**src/rtl/cdb_arbiter_if.sv**
```systemverilog
// Common data bus arbiter port bundle: producer request channels plus the
// registered CDB broadcast they feed.
interface cdb_arbiter_if #(
    parameter int ROB   = 2,
    parameter int WIDTH = 31,
    parameter int N_REQ = 4
);
    logic [N_REQ-1:0]           req_valid;
    logic [N_REQ-1:0]           req_ready;
    logic [N_REQ*(ROB+1)-1:0]   req_rob;
    logic [N_REQ*(WIDTH+1)-1:0] req_result;
    logic                       cdb_valid;
    logic [ROB:0]               cdb_rob;
    logic [WIDTH:0]             cdb_result;
    logic [N_REQ-1:0]           cdb_src;

    modport master (
        output req_valid, req_rob, req_result,
        input  req_ready, cdb_valid, cdb_rob, cdb_result, cdb_src
    );

    modport slave (
        input  req_valid, req_rob, req_result,
        output req_ready, cdb_valid, cdb_rob, cdb_result, cdb_src
    );
endinterface

```
**src/rtl/cdb_arbiter.sv**
```systemverilog
// Round-robin CDB arbiter: one producer accepted per cycle, its {tag, result}
// registered onto the broadcast bus one cycle later; flush kills new grants.
module cdb_lane #(
    parameter int ROB   = 2,
    parameter int WIDTH = 31
) (
    input  logic           sel,
    input  logic [ROB:0]   rob,
    input  logic [WIDTH:0] result,
    output logic [ROB:0]   rob_o,
    output logic [WIDTH:0] result_o
);
    assign rob_o    = sel ? rob    : '0;
    assign result_o = sel ? result : '0;
endmodule

module cdb_arbiter #(
    parameter int ROB   = 2,
    parameter int WIDTH = 31,
    parameter int N_REQ = 4
) (
    input  logic         clk,
    input  logic         reset,
    input  logic         flush,
    cdb_arbiter_if.slave bus
);
    localparam int PW = (N_REQ > 1) ? $clog2(N_REQ) : 1;

    typedef struct packed {
        logic [ROB:0]   rob;
        logic [WIDTH:0] result;
    } bcast_t;

    logic [PW-1:0]                ptr, ptr_nxt, gidx;
    logic [N_REQ-1:0]             hi, grant, src_q;
    logic                         xfer, vld_q;
    logic [N_REQ-1:0][ROB:0]      lane_rob;
    logic [N_REQ-1:0][WIDTH:0]    lane_res;
    bcast_t                       sel, bc_q;

    // Two-pass search: lowest requester at/above ptr, else lowest overall (wrap).
    always_comb begin
        hi    = '0;
        grant = '0;
        gidx  = '0;
        for (int i = 0; i < N_REQ; i++)
            hi[i] = bus.req_valid[i] && (PW'(i) >= ptr);
        if (|hi) begin
            for (int i = N_REQ-1; i >= 0; i--)
                if (hi[i]) gidx = PW'(i);
        end else begin
            for (int i = N_REQ-1; i >= 0; i--)
                if (bus.req_valid[i]) gidx = PW'(i);
        end
        if ((|bus.req_valid) && !flush && !reset)
            grant[gidx] = 1'b1;
    end

    assign xfer    = |grant;
    assign ptr_nxt = (gidx == PW'(N_REQ-1)) ? '0 : gidx + PW'(1);

    for (genvar g = 0; g < N_REQ; g++) begin : g_lane
        cdb_lane #(.ROB(ROB), .WIDTH(WIDTH)) u_lane (
            .sel      (grant[g]),
            .rob      (bus.req_rob[g*(ROB+1) +: ROB+1]),
            .result   (bus.req_result[g*(WIDTH+1) +: WIDTH+1]),
            .rob_o    (lane_rob[g]),
            .result_o (lane_res[g])
        );
    end

    // Grant is one-hot, so an OR across gated lanes is the winner's payload.
    always_comb begin
        sel = '0;
        for (int i = 0; i < N_REQ; i++) begin
            sel.rob    = sel.rob    | lane_rob[i];
            sel.result = sel.result | lane_res[i];
        end
    end

    always_ff @(posedge clk or posedge reset) begin
        if (reset) begin
            ptr   <= '0;
            vld_q <= 1'b0;
            src_q <= '0;
            bc_q  <= '0;
        end else begin
            vld_q <= xfer;
            src_q <= grant;
            if (xfer) begin
                ptr  <= ptr_nxt;
                bc_q <= sel;
            end
        end
    end

    assign bus.req_ready  = grant;
    assign bus.cdb_valid  = vld_q;
    assign bus.cdb_rob    = bc_q.rob;
    assign bus.cdb_result = bc_q.result;
    assign bus.cdb_src    = src_q;
endmodule

```
**src/flat_wrapper.sv**
```systemverilog
// flat-port wrapper written by rule: the top's interface ports become plain ports
module cdb_arbiter_flat 
#(
    parameter int ROB   = 2,
    parameter int WIDTH = 31,
    parameter int N_REQ = 4
)
  (clk, reset, flush, bus_req_valid, bus_req_rob, bus_req_result, bus_req_ready, bus_cdb_valid, bus_cdb_rob, bus_cdb_result, bus_cdb_src);
  cdb_arbiter_if #(.ROB(ROB), .WIDTH(WIDTH), .N_REQ(N_REQ)) bus_i ();
  input  logic clk;
  input  logic reset;
  input  logic flush;
  input wire logic [$bits(bus_i.req_valid)-1:0] bus_req_valid;
  input wire logic [$bits(bus_i.req_rob)-1:0] bus_req_rob;
  input wire logic [$bits(bus_i.req_result)-1:0] bus_req_result;
  output wire logic [$bits(bus_i.req_ready)-1:0] bus_req_ready;
  output wire logic [$bits(bus_i.cdb_valid)-1:0] bus_cdb_valid;
  output wire logic [$bits(bus_i.cdb_rob)-1:0] bus_cdb_rob;
  output wire logic [$bits(bus_i.cdb_result)-1:0] bus_cdb_result;
  output wire logic [$bits(bus_i.cdb_src)-1:0] bus_cdb_src;
  assign bus_i.req_valid = bus_req_valid;
  assign bus_i.req_rob = bus_req_rob;
  assign bus_i.req_result = bus_req_result;
  assign bus_req_ready = bus_i.req_ready;
  assign bus_cdb_valid = bus_i.cdb_valid;
  assign bus_cdb_rob = bus_i.cdb_rob;
  assign bus_cdb_result = bus_i.cdb_result;
  assign bus_cdb_src = bus_i.cdb_src;
  cdb_arbiter #(.ROB(ROB), .WIDTH(WIDTH), .N_REQ(N_REQ)) u_core (.clk(clk), .reset(reset), .flush(flush), .bus(bus_i));
endmodule
```
**config.mk**
```make
export PLATFORM = ihp-sg13g2
export DESIGN_NAME = cdb_arbiter_flat
export DESIGN_NICKNAME = d
export VERILOG_FILES = /design/src/rtl/cdb_arbiter_if.sv /design/src/rtl/cdb_arbiter.sv /design/src/flat_wrapper.sv
export SDC_FILE = /design/constraint.sdc
export NUM_CORES = 1
export LEC_CHECK = 0
export BUFFER_PORTS_ARGS = -buffer_cell sg13g2_buf_1
export CAP_MARGIN = 20
export CORE_ASPECT_RATIO = 0.7
export CORE_MARGIN = 20
export CORE_UTILIZATION = 46
export CTS_CLUSTER_SIZE = 6
export DETAILED_ROUTE_END_ITERATION = 8
export PLACE_DENSITY = 0.82
export REMOVE_ABC_BUFFERS = 1
export SKIP_CTS_REPAIR_TIMING = 1
export SYNTH_ARGS = -nofsm -noshare
export SYNTH_HDL_FRONTEND = slang
export SYNTH_SLANG_ARGS = --single-unit
```
**constraint.sdc**
```tcl
create_clock -name clk -period 1.7 [get_ports clk]
set_clock_uncertainty 0.2 [all_clocks]
set_input_delay 0 -clock clk [delete_from_list [all_inputs] [get_ports clk]]
set_output_delay 0 -clock clk [all_outputs]
set_load 0.02 [all_outputs]
```
## After elaboration in Yosys (flattened, before gate mapping)

Cells that the tools add are included.

- Register bits after elaboration: 42
- Bits in latches: 0
- RAM bits: 0
- Memory bits (read-only): 0
- Output and inout port bits: 44
- Logic and storage cells: 49
- Memories: 0

- Add/subtract/negate cells: 1
- $mul: 0
- Divide/modulo/power cells: 0
- $lt $le $gt $ge: 5
- Eq/ne operators: 1
- Shifts and indexed selects: 0
- Multiplexer cells: 20
- Bitwise gates (word level): 6
- Reductions and logical operators: 11

Operators by type and width:

| cell | count |
|---|---|
| $mux W32 | 4 |
| $or A32 B32 Y32 | 3 |
| $mux W2 | 9 |
| $mux W3 | 4 |
| $reduce_or A4 Y1 | 3 |
| $or A3 B3 Y3 | 3 |
| $logic_and A1 B1 Y1 | 6 |
| $ge A1 B2 Y1 const A | 2 |
| $mux W4 | 1 |
| $lt A2 B3 Y1 const B | 1 |
| $add A2 B1 Y2 const B | 1 |
| $demux W1 S2 | 1 |
| $eq A2 B2 Y1 const B | 1 |
| $ge A2 B1 Y1 const B | 1 |
| $ge A2 B2 Y1 const A | 1 |
| $logic_not A1 Y1 | 2 |
| $mux W1 | 1 |

## Logic depth before layout (Yosys ltp)

Gate-level depths: netlist (run 1).

- Word-level depth: 15
- Mapped depth: 9
- Depth with buffers taken out: 6

## Modules after synthesis

Synthesis (run 1) repeated with hierarchy kept, for this count alone.

- Cell total of the unflattened synthesis: 337
- Area total of the unflattened synthesis: 4971.4 µm²

By module, submodules not included:

| module | instances | cells each | area an instance (µm²) | seq. area each (µm²) |
|---|---|---|---|---|
| cdb_arbiter | 1 | 185 | 3418.3 | 2057.5 |
| cdb_lane | 4 | 38 | 388.3 | 0.0 |

## Least setup slack after synthesis (run 1)

No wires, ideal clock.

- Path kind: flip-flop to flip-flop
- Start: register u_core.ptr[1]
- End: register u_core.bc_q (netlist bit u_core.bus.cdb_result[21])
- Setup time: 122 ps
- Data arrival time: 1023 ps
- Required time: 1378 ps
- Setup slack: 355 ps
- Stages on the path, launching flop included: 10
- Path buffers: 3
- Period minus slack after synthesis: 1345 ps
- Cell sequence: dfrbpq_1 inv_1 or4_1 and2_1 buf_8 or3_1 buf_8 buf_16 nor2_2 nor4_2

- Longest elaborated chain between the ends: 15

Ends and longest elaborated chain:

| what | line | source |
|---|---|---|
| start: declaration | cdb_arbiter.sv:34 | `logic [PW-1:0] ptr, ptr_nxt, gidx;` |
| start signal: assignment | cdb_arbiter.sv:91 | `ptr <= ptr_nxt;` |
| $ge A2 B2 Y1 | cdb_arbiter.sv:47 | `hi[i] = bus.req_valid[i] && (PW'(i) >= ptr);` |
| $logic_and A1 B1 Y1 | cdb_arbiter.sv:47 |  |
| $mux W2 (3 in a row) | cdb_arbiter.sv:50 | `if (hi[i]) gidx = PW'(i);` |
| $mux W2 * | cdb_arbiter.sv:48 | `if (\|hi) begin` |
| $lt A2 B3 Y1 (implied by the code) or $ge A2 B1 Y1 (tied branches) | cdb_arbiter.sv:56 | `grant[gidx] = 1'b1;` |
| $logic_and A1 B1 Y1 (implied by the code) | cdb_arbiter.sv:56 |  |
| $mux W1 (implied by the code) | cdb_arbiter.sv:56 |  |
| $demux W1 S2 * | cdb_arbiter.sv:56 |  |
| $mux W4 * | cdb_arbiter.sv:55 | `if ((\|bus.req_valid) && !flush && !reset)` |
| $mux W32 | cdb_arbiter.sv:14 | `assign result_o = sel ? result : '0;` |
| $or A32 B32 Y32 (3 in a row) | cdb_arbiter.sv:77 | `sel.result = sel.result \| lane_res[i];` |
| end signal: assignment | cdb_arbiter.sv:92 | `bc_q <= sel;` |
| end: declaration | cdb_arbiter.sv:39 | `bcast_t sel, bc_q;` |

Mark *: on every way between the ends. The rest lies on a longest branch, timed or not.
A chain may end at the register's enable or synchronous reset.

## Worst setup path in the final report (run 1)

- Start: register u_core.ptr[0]
- End: output port bus_req_ready[2]

- Longest elaborated chain between the ends: 11

Ends and longest elaborated chain:

| what | line | source |
|---|---|---|
| $ge A2 B2 Y1 | cdb_arbiter.sv:47 |  |
| $logic_and A1 B1 Y1 | cdb_arbiter.sv:47 |  |
| $mux W2 (3 in a row) | cdb_arbiter.sv:50 |  |
| $mux W2 * | cdb_arbiter.sv:48 |  |
| $lt A2 B3 Y1 (implied by the code) or $ge A2 B1 Y1 (tied branches) | cdb_arbiter.sv:56 |  |
| $logic_and A1 B1 Y1 (implied by the code) | cdb_arbiter.sv:56 |  |
| $mux W1 (implied by the code) | cdb_arbiter.sv:56 |  |
| $demux W1 S2 * | cdb_arbiter.sv:56 |  |
| $mux W4 * | cdb_arbiter.sv:55 |  |
| end: declaration | flat_wrapper.sv:16 | `output wire logic [$bits(bus_i.req_ready)-1:0] bus_req_ready;` |

Marks and branches as above.

==> key figures, run 1 <==
Status
  • Status: finished with violations
  • Failing checks: hold timing

Drt
  • Metal2 Wirelength: approximately 11000 um
  • Total number of vias: 3755
  • Metal3 wire len: around 7300 um
  • Drt pass-1 iters: 4
  • Via/cell ratio: between 5 and 6
  • DRT iter0 DRCs: slightly above 300
  • DR top layer: Metal4
  • Routed WL per cell: ~30 um
  • Post-DRT Antenna Nets: 0
  • WL Metal4: ~1500 um
  • Drt total wl: about 20000 um
  • DR DRC count: 0

Global route
  • Initial antenna violation count: 0
  • First-pass GRT wire length: 22300 um
  • GRT overflow: 0
  • GRT Total Usage: approximately a tenth
  • Number of global-route vias before repair: 3110
  • Pin count of the biggest net entering global routing: 9

Clock network
  • Insertion delay to the later sink of the worst-skew pair: 0.23 ns
  • CTS sink cnt: 42
  • # H-tree levels: 3
  • Root buffer selected by CTS: buf_4
  • CTS tree: done
  • TritonCTS Buffers: 9
  • Clock transition at the registers of the reported paths: 0.05 ns
  • Clock Path Buffers: 2

Power and ir drop
  • Pwr/cell area: ~480 nW/um^2
  • Peak supply drop: just under 9 mV
  • Leakage: between 0.2 and 0.25 uW
  • Power, Total: approximately 4100 uW

Critical path
  • Kind of critical path: reg2out
  • Critical Path Start Type: flop
  • CP Max Fanout: 8
  • WP data required: ~1.5 ns
  • Setup crit end kind: primary output
  • WP data arrival: about 1.4 ns

Floorplanning
  • Core Box Area: around 11000 sq um
  • Die Width: roughly 170 um
  • Boundary pin count: 191
  • Tapcell Cnt: 0
  • Die area: approximately 22000 sq um
  • Die H: between 100 and 150 um
  • # rows: 22
  • Initial core utilization: 49.7%

Finish
  • Commonest non-fill, non-tap cells in the layout: buf_1 (234), dlygate4sd3_1 (108), nor2_1 (62)
  • Commonest non-fill, non-tap cell in the layout: buf_1
  • Ant diodes: 0
  • Area Overhead vs Synth: 62.2%
  • Layout cell share with drive strength beyond 1: 8.98%
  • Final core utilization: between 80% and 90%
  • Layout fillers: between 400 and 500
  • Final std cells w/o fill: approximately 650
  • Final nets: 789

Placement
  • I/O Buffers: 190
  • Global placer's final weighted congestion: around 0.60
  • Placed Cells: ~520
  • Setup WS pre-CTS: between 0.07 and 0.08 ns
  • Hpwl dp: roughly 13000 um

Synthesis
  • Netlist cell types: 28
  • Post-synth top area share: between 30% and 40%
  • Synthesized cell area: approximately 5300 sq um
  • Flip-flop and latch count after synthesis: 42
  • Synth warn: 1
  • Syn_area_per_cell: between 15 and 20 sq um
  • Register area share after synthesis: between 30 and 40%
  • Synth area leader: dfrbpq_1
  • Synthesized instance count: between 300 and 400
  • Top post-synthesis cells by area: dfrbpq_1 (39%), mux2_1 (12%), nor2_1 (8.6%)

STA
  • Slew Viols, Final: 0
  • Worst setup margin: approximately 0.1 ns
  • Max frequency: approximately 630 MHz
  • Final setup fails: 0
  • Max-fanout violation count: 0
  • Worst-Margin Slew: 0.260 ns
  • Tmin final: approximately 1.6 ns
  • Setup_tns: 0 ns
  • Hold_ws: -0.117 ns
  • Period utilization: a little over nine tenths
  • Final hold viol count: 33
  • Slew headroom: between 80% and 90%

Run
  • Max-cap violations: 0

Min path
  • Hold Path Class: in2reg
[critical path, stage by stage, from the launching register on]
cell and delay (ns):
dfrbpq_1 0.20, nor2b_1 0.05, or2_1 0.10, o21ai_1 0.18, buf_1 0.14, buf_2 0.13
buf_1 0.15, nor3_1 0.07, buf_1 0.13
[synthesized netlist by cell type (all sizes together)]
| library cell | instances |
|---|---|
| inv | 17 |
| dfrbpq | 42 |
| and2 | 2 |
| or2 | 1 |
| nor2 | 81 |
| nand2 | 4 |
| mux2 | 35 |
| a21o | 1 |
| nor3 | 23 |
| nor2b | 4 |
| nand2b | 1 |
| nor4 | 23 |
| nand3b | 13 |
| o21ai | 16 |
| a221oi | 13 |
| and3 | 2 |
| a21oi | 1 |
| or3 | 2 |
| buf | 31 |
| or4 | 2 |
[metal layers]
metal | global-route usage (%) | up-vias
Metal5 | 0 | -
Metal4 | 0 | 0
Metal3 | 14.5 | 206
Metal2 | 24.3 | 1759
Metal1 | - | 1790
[per-stage QoR]
| step | cell area [sq um] | hold slack (ns) |
|---|---|---|
| detailed placement | 6540 | -0.0234 |
| global route | 8520 | -0.132 |
| finish | 8520 | -0.117 |
| global placement | 6540 | -0.0267 |
| floorplan | 4830 | -0.0896 |
| CTS | 6700 | -0.276 |
[area by class of cell]
cell class / count / area [sq um] / share of cell area, %
multi-input cells: 224 / 2670 / 31.4
clock buffers: 9 / 131 / 1.53
clock inverters: 6 / 32.7 / 0.383
flip-flops and latches: 42 / 2060 / 24.1
repair buffers: 348 / 3530 / 41.4
inverters: 17 / 98.0 / 1.15
[state kept, by name (all words and copies together) (netlist names)]
| name | flops |
|---|---|
| u_core.bus.cdb_valid | 1 |
| u_core.bus.cdb_result | 32 |
| u_core.ptr | 2 |
| u_core.bus.cdb_rob | 3 |
| u_core.bus.cdb_src | 4 |
[cell families (layout without fill, tap and decap cells)]
kind of cell	count (synthesis)	after routing	share of synthesized area [%]
AND/OR/NAND/NOR	158	158	32.0
buffers and inverters	48	380	9.95
flip-flops	42	42	39.2
multiplexers	35	35	12.1
AO/OA/AOI/OAI	31	31	6.77
[final timing paths]
path,endpoint,slack [ns],start,depth (start not counted)
max,bus_req_ready[2],0.10,u_core.ptr[0],8
min,u_core.bus.cdb_result[22],-0.12,bus_req_result[54],4
max reg2reg,u_core.bus.cdb_result[3],0.10,u_core.ptr[0],8
min reg2reg,u_core.bus.cdb_result[8],0.12,u_core.bus.cdb_result[8],2
max in group asynchronous,u_core.bus.cdb_result[9],0.56,reset,5
min in group asynchronous,u_core.bus.cdb_result[13],0.30,reset,3
[report_power, final]
group          total [uW]  internal (uW)  switching, uW
Combinational        1710            809            903
Sequential           1910           1790            122
Clock                 445            205            240
Total                4070           2800           1260
Note: power is estimated with default switching activity, not from simulation.
==> run 2, diff against run 1 <==
--- a/config.mk
+++ b/config.mk
@@ -5,16 +5,18 @@
 export SDC_FILE = /design/constraint.sdc
 export NUM_CORES = 1
 export LEC_CHECK = 0
+export ABC_AREA = 1
 export BUFFER_PORTS_ARGS = -buffer_cell sg13g2_buf_1
 export CAP_MARGIN = 20
 export CORE_ASPECT_RATIO = 0.7
 export CORE_MARGIN = 20
-export CORE_UTILIZATION = 46
+export CORE_UTILIZATION = 50
 export CTS_CLUSTER_SIZE = 6
 export DETAILED_ROUTE_END_ITERATION = 8
-export PLACE_DENSITY = 0.82
+export PLACE_DENSITY = 0.83
 export REMOVE_ABC_BUFFERS = 1
 export SKIP_CTS_REPAIR_TIMING = 1
 export SYNTH_ARGS = -nofsm -noshare
 export SYNTH_HDL_FRONTEND = slang
+export SYNTH_HIERARCHICAL = 1
 export SYNTH_SLANG_ARGS = --single-unit
==> key figures, run 2 <==
Status
  • Status: finished clean

STA
  • Slew headroom: 90.9% (+1.3 points)
  • Final hold viol count: 0 (-100%)
  • Period utilization: 97.5% (+3.4 points)
  • Worst setup margin: 0.0424 ns (-0.0577 ns)
  • Slew Viols, Final: 0 (unchanged)
  • Max frequency: 603 MHz (-3.5%)
  • Setup_tns: 0 ns (unchanged)
  • Worst-Margin Slew: 0.227 ns (-0.0331 ns)
  • Final setup fails: 0 (unchanged)
  • Max-fanout violation count: 0 (unchanged)
  • Tmin final: 1.66 ns (+0.0577 ns)

Placement
  • Global placer's final weighted congestion: 0.632 (+5.1%)
  • Setup WS pre-CTS: 0.0233 ns (-0.0495 ns)
  • Placed Cells: 711 (+38%)
  • Hpwl dp: 14800 um (+11%)
  • I/O Buffers: 190 (unchanged)

Finish
  • Final std cells w/o fill: 871 (+35%)
  • Max reg flops: 32 (unchanged)
  • Commonest non-fill, non-tap cell in the layout: buf_1
  • Final core utilization: 82.0% (+1.5 points)
  • Layout cell share with drive strength beyond 1: 33.8% (+25 points)
  • Area of the multi-input gates: 2810 sq um (+5.0%)
  • Layout fillers: 463 (+5.5%)
  • Commonest non-fill, non-tap cells in the layout: buf_1 (215), dlygate4sd3_1 (145), nand2_2 (127)
  • Area Overhead vs Synth: 52.6%
  • Reg area: 2060 sq um (+0.18%)
  • Final nets: 1014 (+29%)
  • Ant diodes: 0 (unchanged)

Drt
  • Drt total wl: 25000 um (+28%)
  • DR DRC count: 0 (unchanged)
  • Drt pass-1 iters: 5 (+1)
  • Total number of vias: 4794 (+28%)
  • Metal2 Wirelength: 11200 um (+5.2%)
  • Routed WL per cell: 28.7 um (-5.0%)
  • Metal3 wire len: 11100 um (+51%)
  • Post-DRT Antenna Nets: 0 (unchanged)
  • WL Metal4: 2640 um (+71%)
  • DRT iter0 DRCs: 569 (+84%)
  • Via/cell ratio: 5.50 (-5.3%)

Synthesis
  • Syn_area_per_cell: 13.5 sq um (-19%)
  • Synth area leader: dfrbpq_1
  • Netlist cell types: 16 (-43%)
  • Top post-synthesis cells by area: dfrbpq_1 (31%), nand2_2 (20%), inv_2 (13%)
  • Synth warn: 8 (+7)
  • Synthesized instance count: 498 (+59%)
  • Synth top cells by count: nand2_2 (126), inv_2 (122), nand2_1 (70), dfrbpq_1 (42)
  • Ys flop type: dfrbpq_1
  • Synthesized cell area: 6740 sq um (+28%)
  • Register area share after synthesis: 30.5% (-8.7 points)
  • Post-synth top area share: 30.5% (-8.7 points)
  • Count leader, synth: nand2_2
  • Flip-flop and latch count after synthesis: 42 (unchanged)

Power and ir drop
  • Power, Total: 3100 uW (-24%)
  • Leakage: 0.253 uW (+23%)
  • Peak supply drop: 7.67 mV (-13%)
  • Pwr/cell area: 301 nW/um^2 (-37%)

Global route
  • Number of global-route vias before repair: 3828 (+23%)
  • First-pass GRT wire length: 25300 um (+13%)
  • GRT Total Usage: 9.12% (-0.23 points)
  • Initial antenna violation count: 0 (unchanged)
  • GRT overflow: 0 (unchanged)
  • Pin count of the biggest net entering global routing: 9 (unchanged)

Critical path
  • WP data arrival: 1.56 ns (+0.16 ns)
  • Kind of critical path: in2reg
  • Crit path max-delay family: buffers and inverters
  • R2r setup slk: 0.05 ns (-0.05 ns)
  • CP Max Fanout: 8 (unchanged)
  • CP peak stage delay: 0.37 ns (+0.17 ns)
  • Setup crit end kind: flop
  • CP bufs+invs: 5 (+1)
  • WP data required: 1.60 ns (+0.10 ns)
  • Critical path, cell by cell: dlygate4sd3_1, buf_1, nor2_1, nand2_2, inv_1, nand2_2, nor2_2, buf_2, nand2_1, inv_1, nor4_1, o21ai_1
  • Critical Path Start Type: primary input
  • Max stage delay cell, worst path: dlygate4sd3_1

Floorplanning
  • # rows: 24 (+9.1%)
  • Boundary pin count: 191 (unchanged)
  • Die area: 24500 sq um (+13%)
  • Die H: 137 um (+6.0%)
  • Initial core utilization: 53.8% (+4.1 points)
  • Core Box Area: 12500 sq um (+19%)
  • Die Width: 179 um (+6.6%)
  • Tapcell Cnt: 0 (unchanged)

Clock network
  • CTS sink cnt: 42 (unchanged)
  • # H-tree levels: 3 (unchanged)
  • TritonCTS Buffers: 9 (unchanged)
  • Clock transition at the registers of the reported paths: 0.05 ns (about the same)
  • CTS tree: done
  • Clock Path Buffers: 2 (unchanged)
  • Insertion delay to the later sink of the worst-skew pair: 0.24 ns (about the same)
  • Root buffer selected by CTS: buf_4

Min path
  • Hold Path Class: in2reg

Run
  • Max-cap violations: 0 (unchanged)
## run 2: metrics by stage
stage	cell area, sq um	hold WS, ns
floorplan	5830	-0.00820
CTS	7810	-0.177
global route	10300	0.0345
global placement	7640	0.0645
detailed placement	7640	0.0668
finish	10300	0.0289
## run 2: tightest hold or removal path, delay by kind of cell
family	cells	cell delay, ns
buffers and inverters	3	0.25
AO/OA/AOI/OAI	1	0.06
AND/OR/NAND/NOR	2	0.13
## run 2: path summary, 6_finish.rpt
| kind | cells past startpoint | startpoint | end |
|---|---|---|---|
| worst min register to register | 2 | u_core/bus.cdb_result[19] | u_core/bus.cdb_result[19] |
| min in group asynchronous | 3 | reset | u_core/ptr[1] |
| worst max-delay path | 12 | reset | u_core/bus.cdb_result[31] |
| worst min-delay path | 6 | bus_req_valid[0] | u_core/bus.cdb_src[0] |
| worst max register to register | 13 | u_core/ptr[1] | u_core/bus.cdb_result[20] |
| max in group asynchronous | 5 | reset | u_core/bus.cdb_result[8] |
## run 2: layout make-up
| cell class | instances | share of cell area, % |
|---|---|---|
| Clock buffer | 9 | 1.27 |
| Sequential cell | 42 | 20.0 |
| Inverter | 148 | 9.98 |
| Clock inverter | 6 | 0.318 |
| Multi-Input combinational cell | 284 | 27.3 |
| Timing Repair Buffer | 382 | 41.1 |
## run 2: cells by family (layout without fill, tap and decap cells)
logic type      count (synthesis)  count (layout)  share of synthesized area, %
buf+inv                       172             545                          28.8
flops                          42              42                          30.5
compound gates                 36              36                          4.84
simple gates                  248             248                          35.8
## run 2: report_power, final
group | switching [uW] | internal (uW) | total, uW
Clock | 240 | 205 | 446
Sequential | 65.2 | 1560 | 1630
Combinational | 554 | 470 | 1020
Total | 859 | 2240 | 3100
## run 2: routing by layer
metal   GRT usage, %  up-vias  share of wire (%)
Metal3          17.0      376                 44
Metal2          19.6     2179                 45
Metal1             -     2224                  -
Metal4             0       15                 11
Metal5             0        -               0.37
==> run 3, diff against run 2 <==
--- a/config.mk
+++ b/config.mk
@@ -10,13 +10,13 @@
 export CAP_MARGIN = 20
 export CORE_ASPECT_RATIO = 0.7
 export CORE_MARGIN = 20
-export CORE_UTILIZATION = 50
-export CTS_CLUSTER_SIZE = 6
+export CORE_UTILIZATION = 48
+export CTS_CLUSTER_SIZE = 7
 export DETAILED_ROUTE_END_ITERATION = 8
+export MAX_ROUTING_LAYER = Metal4
 export PLACE_DENSITY = 0.83
 export REMOVE_ABC_BUFFERS = 1
 export SKIP_CTS_REPAIR_TIMING = 1
 export SYNTH_ARGS = -nofsm -noshare
 export SYNTH_HDL_FRONTEND = slang
-export SYNTH_HIERARCHICAL = 1
 export SYNTH_SLANG_ARGS = --single-unit
==> key figures, run 3 <==
Status
  • Status: finished with violations
  • Failing checks: hold timing

Finish
  • Ant diodes: 0 (unchanged)
  • Layout cell share with drive strength beyond 1: 5.54% (-28 points)
  • Max reg flops: 32 (unchanged)
  • Commonest non-fill, non-tap cells in the layout: buf_1 (235), nand2_1 (152), nand3_1 (144)
  • Final nets: 955 (-5.8%)
  • Final std cells w/o fill: 812 (-6.8%)
  • Commonest non-fill, non-tap cell in the layout: buf_1
  • Area Overhead vs Synth: 62.5%

Drt
  • WL Metal4: 1940 um (-26%)
  • Metal3 wire len: 10500 um (-5.5%)
  • Total number of vias: 4837 (+0.90%)
  • Via/cell ratio: 5.96 (+8.2%)
  • Post-DRT Antenna Nets: 0 (unchanged)
  • Metal2 Wirelength: 10700 um (-4.7%)
  • Drt pass-1 iters: 5 (unchanged)
  • DR DRC count: 0 (unchanged)
  • DRT iter0 DRCs: 389 (-32%)
  • Routed WL per cell: 28.4 um (-0.98%)
  • Drt total wl: 23100 um (-7.7%)

Global route
  • GRT Total Usage: 13.7% (+4.6 points)
  • GRT Metal4 Usage: 0.0604% (+0.060 points)
  • GRT overflow: 0 (unchanged)
  • First-pass GRT wire length: 25300 um (-0.14%)
  • Metal2 Use GR: 22.8% (+3.2 points)
  • Number of global-route vias before repair: 3890 (+1.6%)
  • Busiest grt layer: Metal2
  • Initial antenna violation count: 0 (unchanged)
  • Pin count of the biggest net entering global routing: 9 (unchanged)
  • GRT Metal3 Usage: 17.2% (+0.16 points)

Clock network
  • Clock Path Buffers: 2 (unchanged)
  • Clock transition at the registers of the reported paths: 0.05 ns (about the same)
  • CTS tree: done
  • TritonCTS Buffers: 9 (unchanged)
  • CTS sink cnt: 42 (unchanged)
  • Insertion delay to the later sink of the worst-skew pair: 0.23 ns (about the same)
  • # H-tree levels: 3 (unchanged)
  • Root buffer selected by CTS: buf_4

Placement
  • I/O Buffers: 190 (unchanged)
  • Global placer's final weighted congestion: 0.785 (+24%)
  • Hpwl dp: 14400 um (-2.7%)
  • Placed Cells: 657 (-7.6%)

Floorplanning
  • Core Box Area: 11400 sq um (-9.5%)
  • Tapcell Cnt: 0 (unchanged)
  • # rows: 23 (-4.2%)
  • Die area: 22500 sq um (-8.3%)
  • Die H: 132 um (-4.1%)
  • Die Width: 171 um (-4.4%)
  • Boundary pin count: 191 (unchanged)
  • Initial core utilization: 50.7% (-3.1 points)

Synthesis
  • Flip-flop and latch count after synthesis: 42 (unchanged)
  • Synthesized cell area: 5750 sq um (-15%)
  • Ys flop type: dfrbpq_1
  • Netlist cell types: 17 (+1)
  • Synth top cells by count: nand2_1 (153), nand3_1 (144), dfrbpq_1 (42), nor2_1 (38), buf_8 (31)
  • Synthesized instance count: 440 (-12%)
  • Top post-synthesis cells by area: dfrbpq_1 (36%), nand3_1 (23%), nand2_1 (19%)
  • Count leader, synth: nand2_1
  • Syn_area_per_cell: 13.1 sq um (-3.4%)
  • Post-synth top area share: 35.8% (+5.2 points)
  • Register area share after synthesis: 35.8% (+5.2 points)
  • Synth warn: 1 (-7)
  • Synth area leader: dfrbpq_1

Critical path
  • Kind of critical path: reg2out
  • CP Max Fanout: 7 (-1)
  • WP data required: 1.50 ns (-0.10 ns)
  • Critical Path Start Type: flop
  • Setup crit end kind: primary output
  • WP data arrival: 1.45 ns (-0.11 ns)

STA
  • Slew Viols, Final: 0 (unchanged)
  • Setup_tns: 0 ns (unchanged)
  • Final hold viol count: 5 (+5)
  • Hold_ws: -0.118 ns (-0.147 ns)
  • Worst-Margin Slew: 0.244 ns (+0.0171 ns)
  • Tmin final: 1.65 ns (-0.00308 ns)
  • Period utilization: 97.3% (-0.18 points)
  • Max-fanout violation count: 0 (unchanged)
  • RSZ-0062 raised after global routing: true
  • Max frequency: 604 MHz (+0.19%)
  • Slew headroom: 90.3% (-0.68 points)
  • Final setup fails: 0 (unchanged)

Power and ir drop
  • Pwr/cell area: 449 nW/um^2 (+49%)
  • Power, Total: 4200 uW (+36%)
  • Leakage: 0.219 uW (-13%)
  • Peak supply drop: 11.5 mV (+51%)

Run
  • Max-cap violations: 0 (unchanged)

Min path
  • Hold Path Class: in2reg
==> run 3: cell types whose count changed in the layout (fill, tap and decap cells not counted), sizes merged <==
| cell | change |
|---|---|
| nand3 | +144 |
| inv | -139 |
| nand2 | -42 |
| nor4 | -35 |
| o21ai | -35 |
| nor2 | +27 |
| buf | +24 |
| dlygate4sd3 | -9 |
| a21oi | +4 |
| nor2b | +4 |
| nand3b | -1 |
| nor3 | -1 |
==> run 3: layout make-up <==
type                    count  area, sq um
clock buffers               9          131
clock inverters             6         32.7
fillers                   421         2000
inverters                   9         50.8
multi-input cells         349         2850
flip-flops and latches     42         2060
repair buffers            397         4230
==> run 3: cell families after synthesis <==
logic type | synth area share [%]
AND/OR/NAND/NOR | 48.6
buffers and inverters | 14.9
flip-flops | 35.8
AO/OA/AOI/OAI | 0.788
==> run 3: report_power, final <==
group          internal [uW]  switching, uW
registers               1890            141
logic                    700           1030
clock network            205            236
==> run 3: through the flow <==
stage / setup slack [ns] / utilization, % / area (sq um)
6_report: 0.0455 / 82.4 / 9350
5_1_grt: -0.0378 / 82.4 / 9350
4_1_cts: -0.101 / 62.1 / 7050
3_5_place_dp: 0.0281 / 60.7 / 6890
3_3_place_gp: 0.235 / 60.6 / 6880
2_1_floorplan: -1.35 / - / 4950
==> run 3: critical path, stage by stage, from the launching register on <==
cell	delay, ns
dfrbpq_2	0.22
inv_2	0.04
nand2_2	0.04
nor2b_2	0.15
nand2_1	0.09
nor2_2	0.08
buf_4	0.14
buf_1	0.18
nor2b_1	0.17
buf_2	0.13
==> run 3: routing by layer <==
layer   vias to the layer above  share of wire, %
Metal1                     2218                 -
Metal2                     2232                46
Metal3                      387                45
Metal4                        0               8.4
Metal5                        -                 0
==> run 3: path summary, 6_finish.rpt <==
path	to	cells after the start	slack, ns	start
max	bus_req_ready[3]	9	0.05	u_core.ptr[1]
min	u_core.bus.cdb_result[13]	5	-0.12	bus_req_result[45]
max reg2reg	u_core.bus.cdb_result[26]	10	0.08	u_core.ptr[0]
min reg2reg	u_core.bus.cdb_result[19]	2	0.10	u_core.bus.cdb_result[19]
max in group asynchronous	u_core.bus.cdb_rob[1]	5	0.50	reset
min in group asynchronous	u_core.bus.cdb_rob[0]	3	0.38	reset
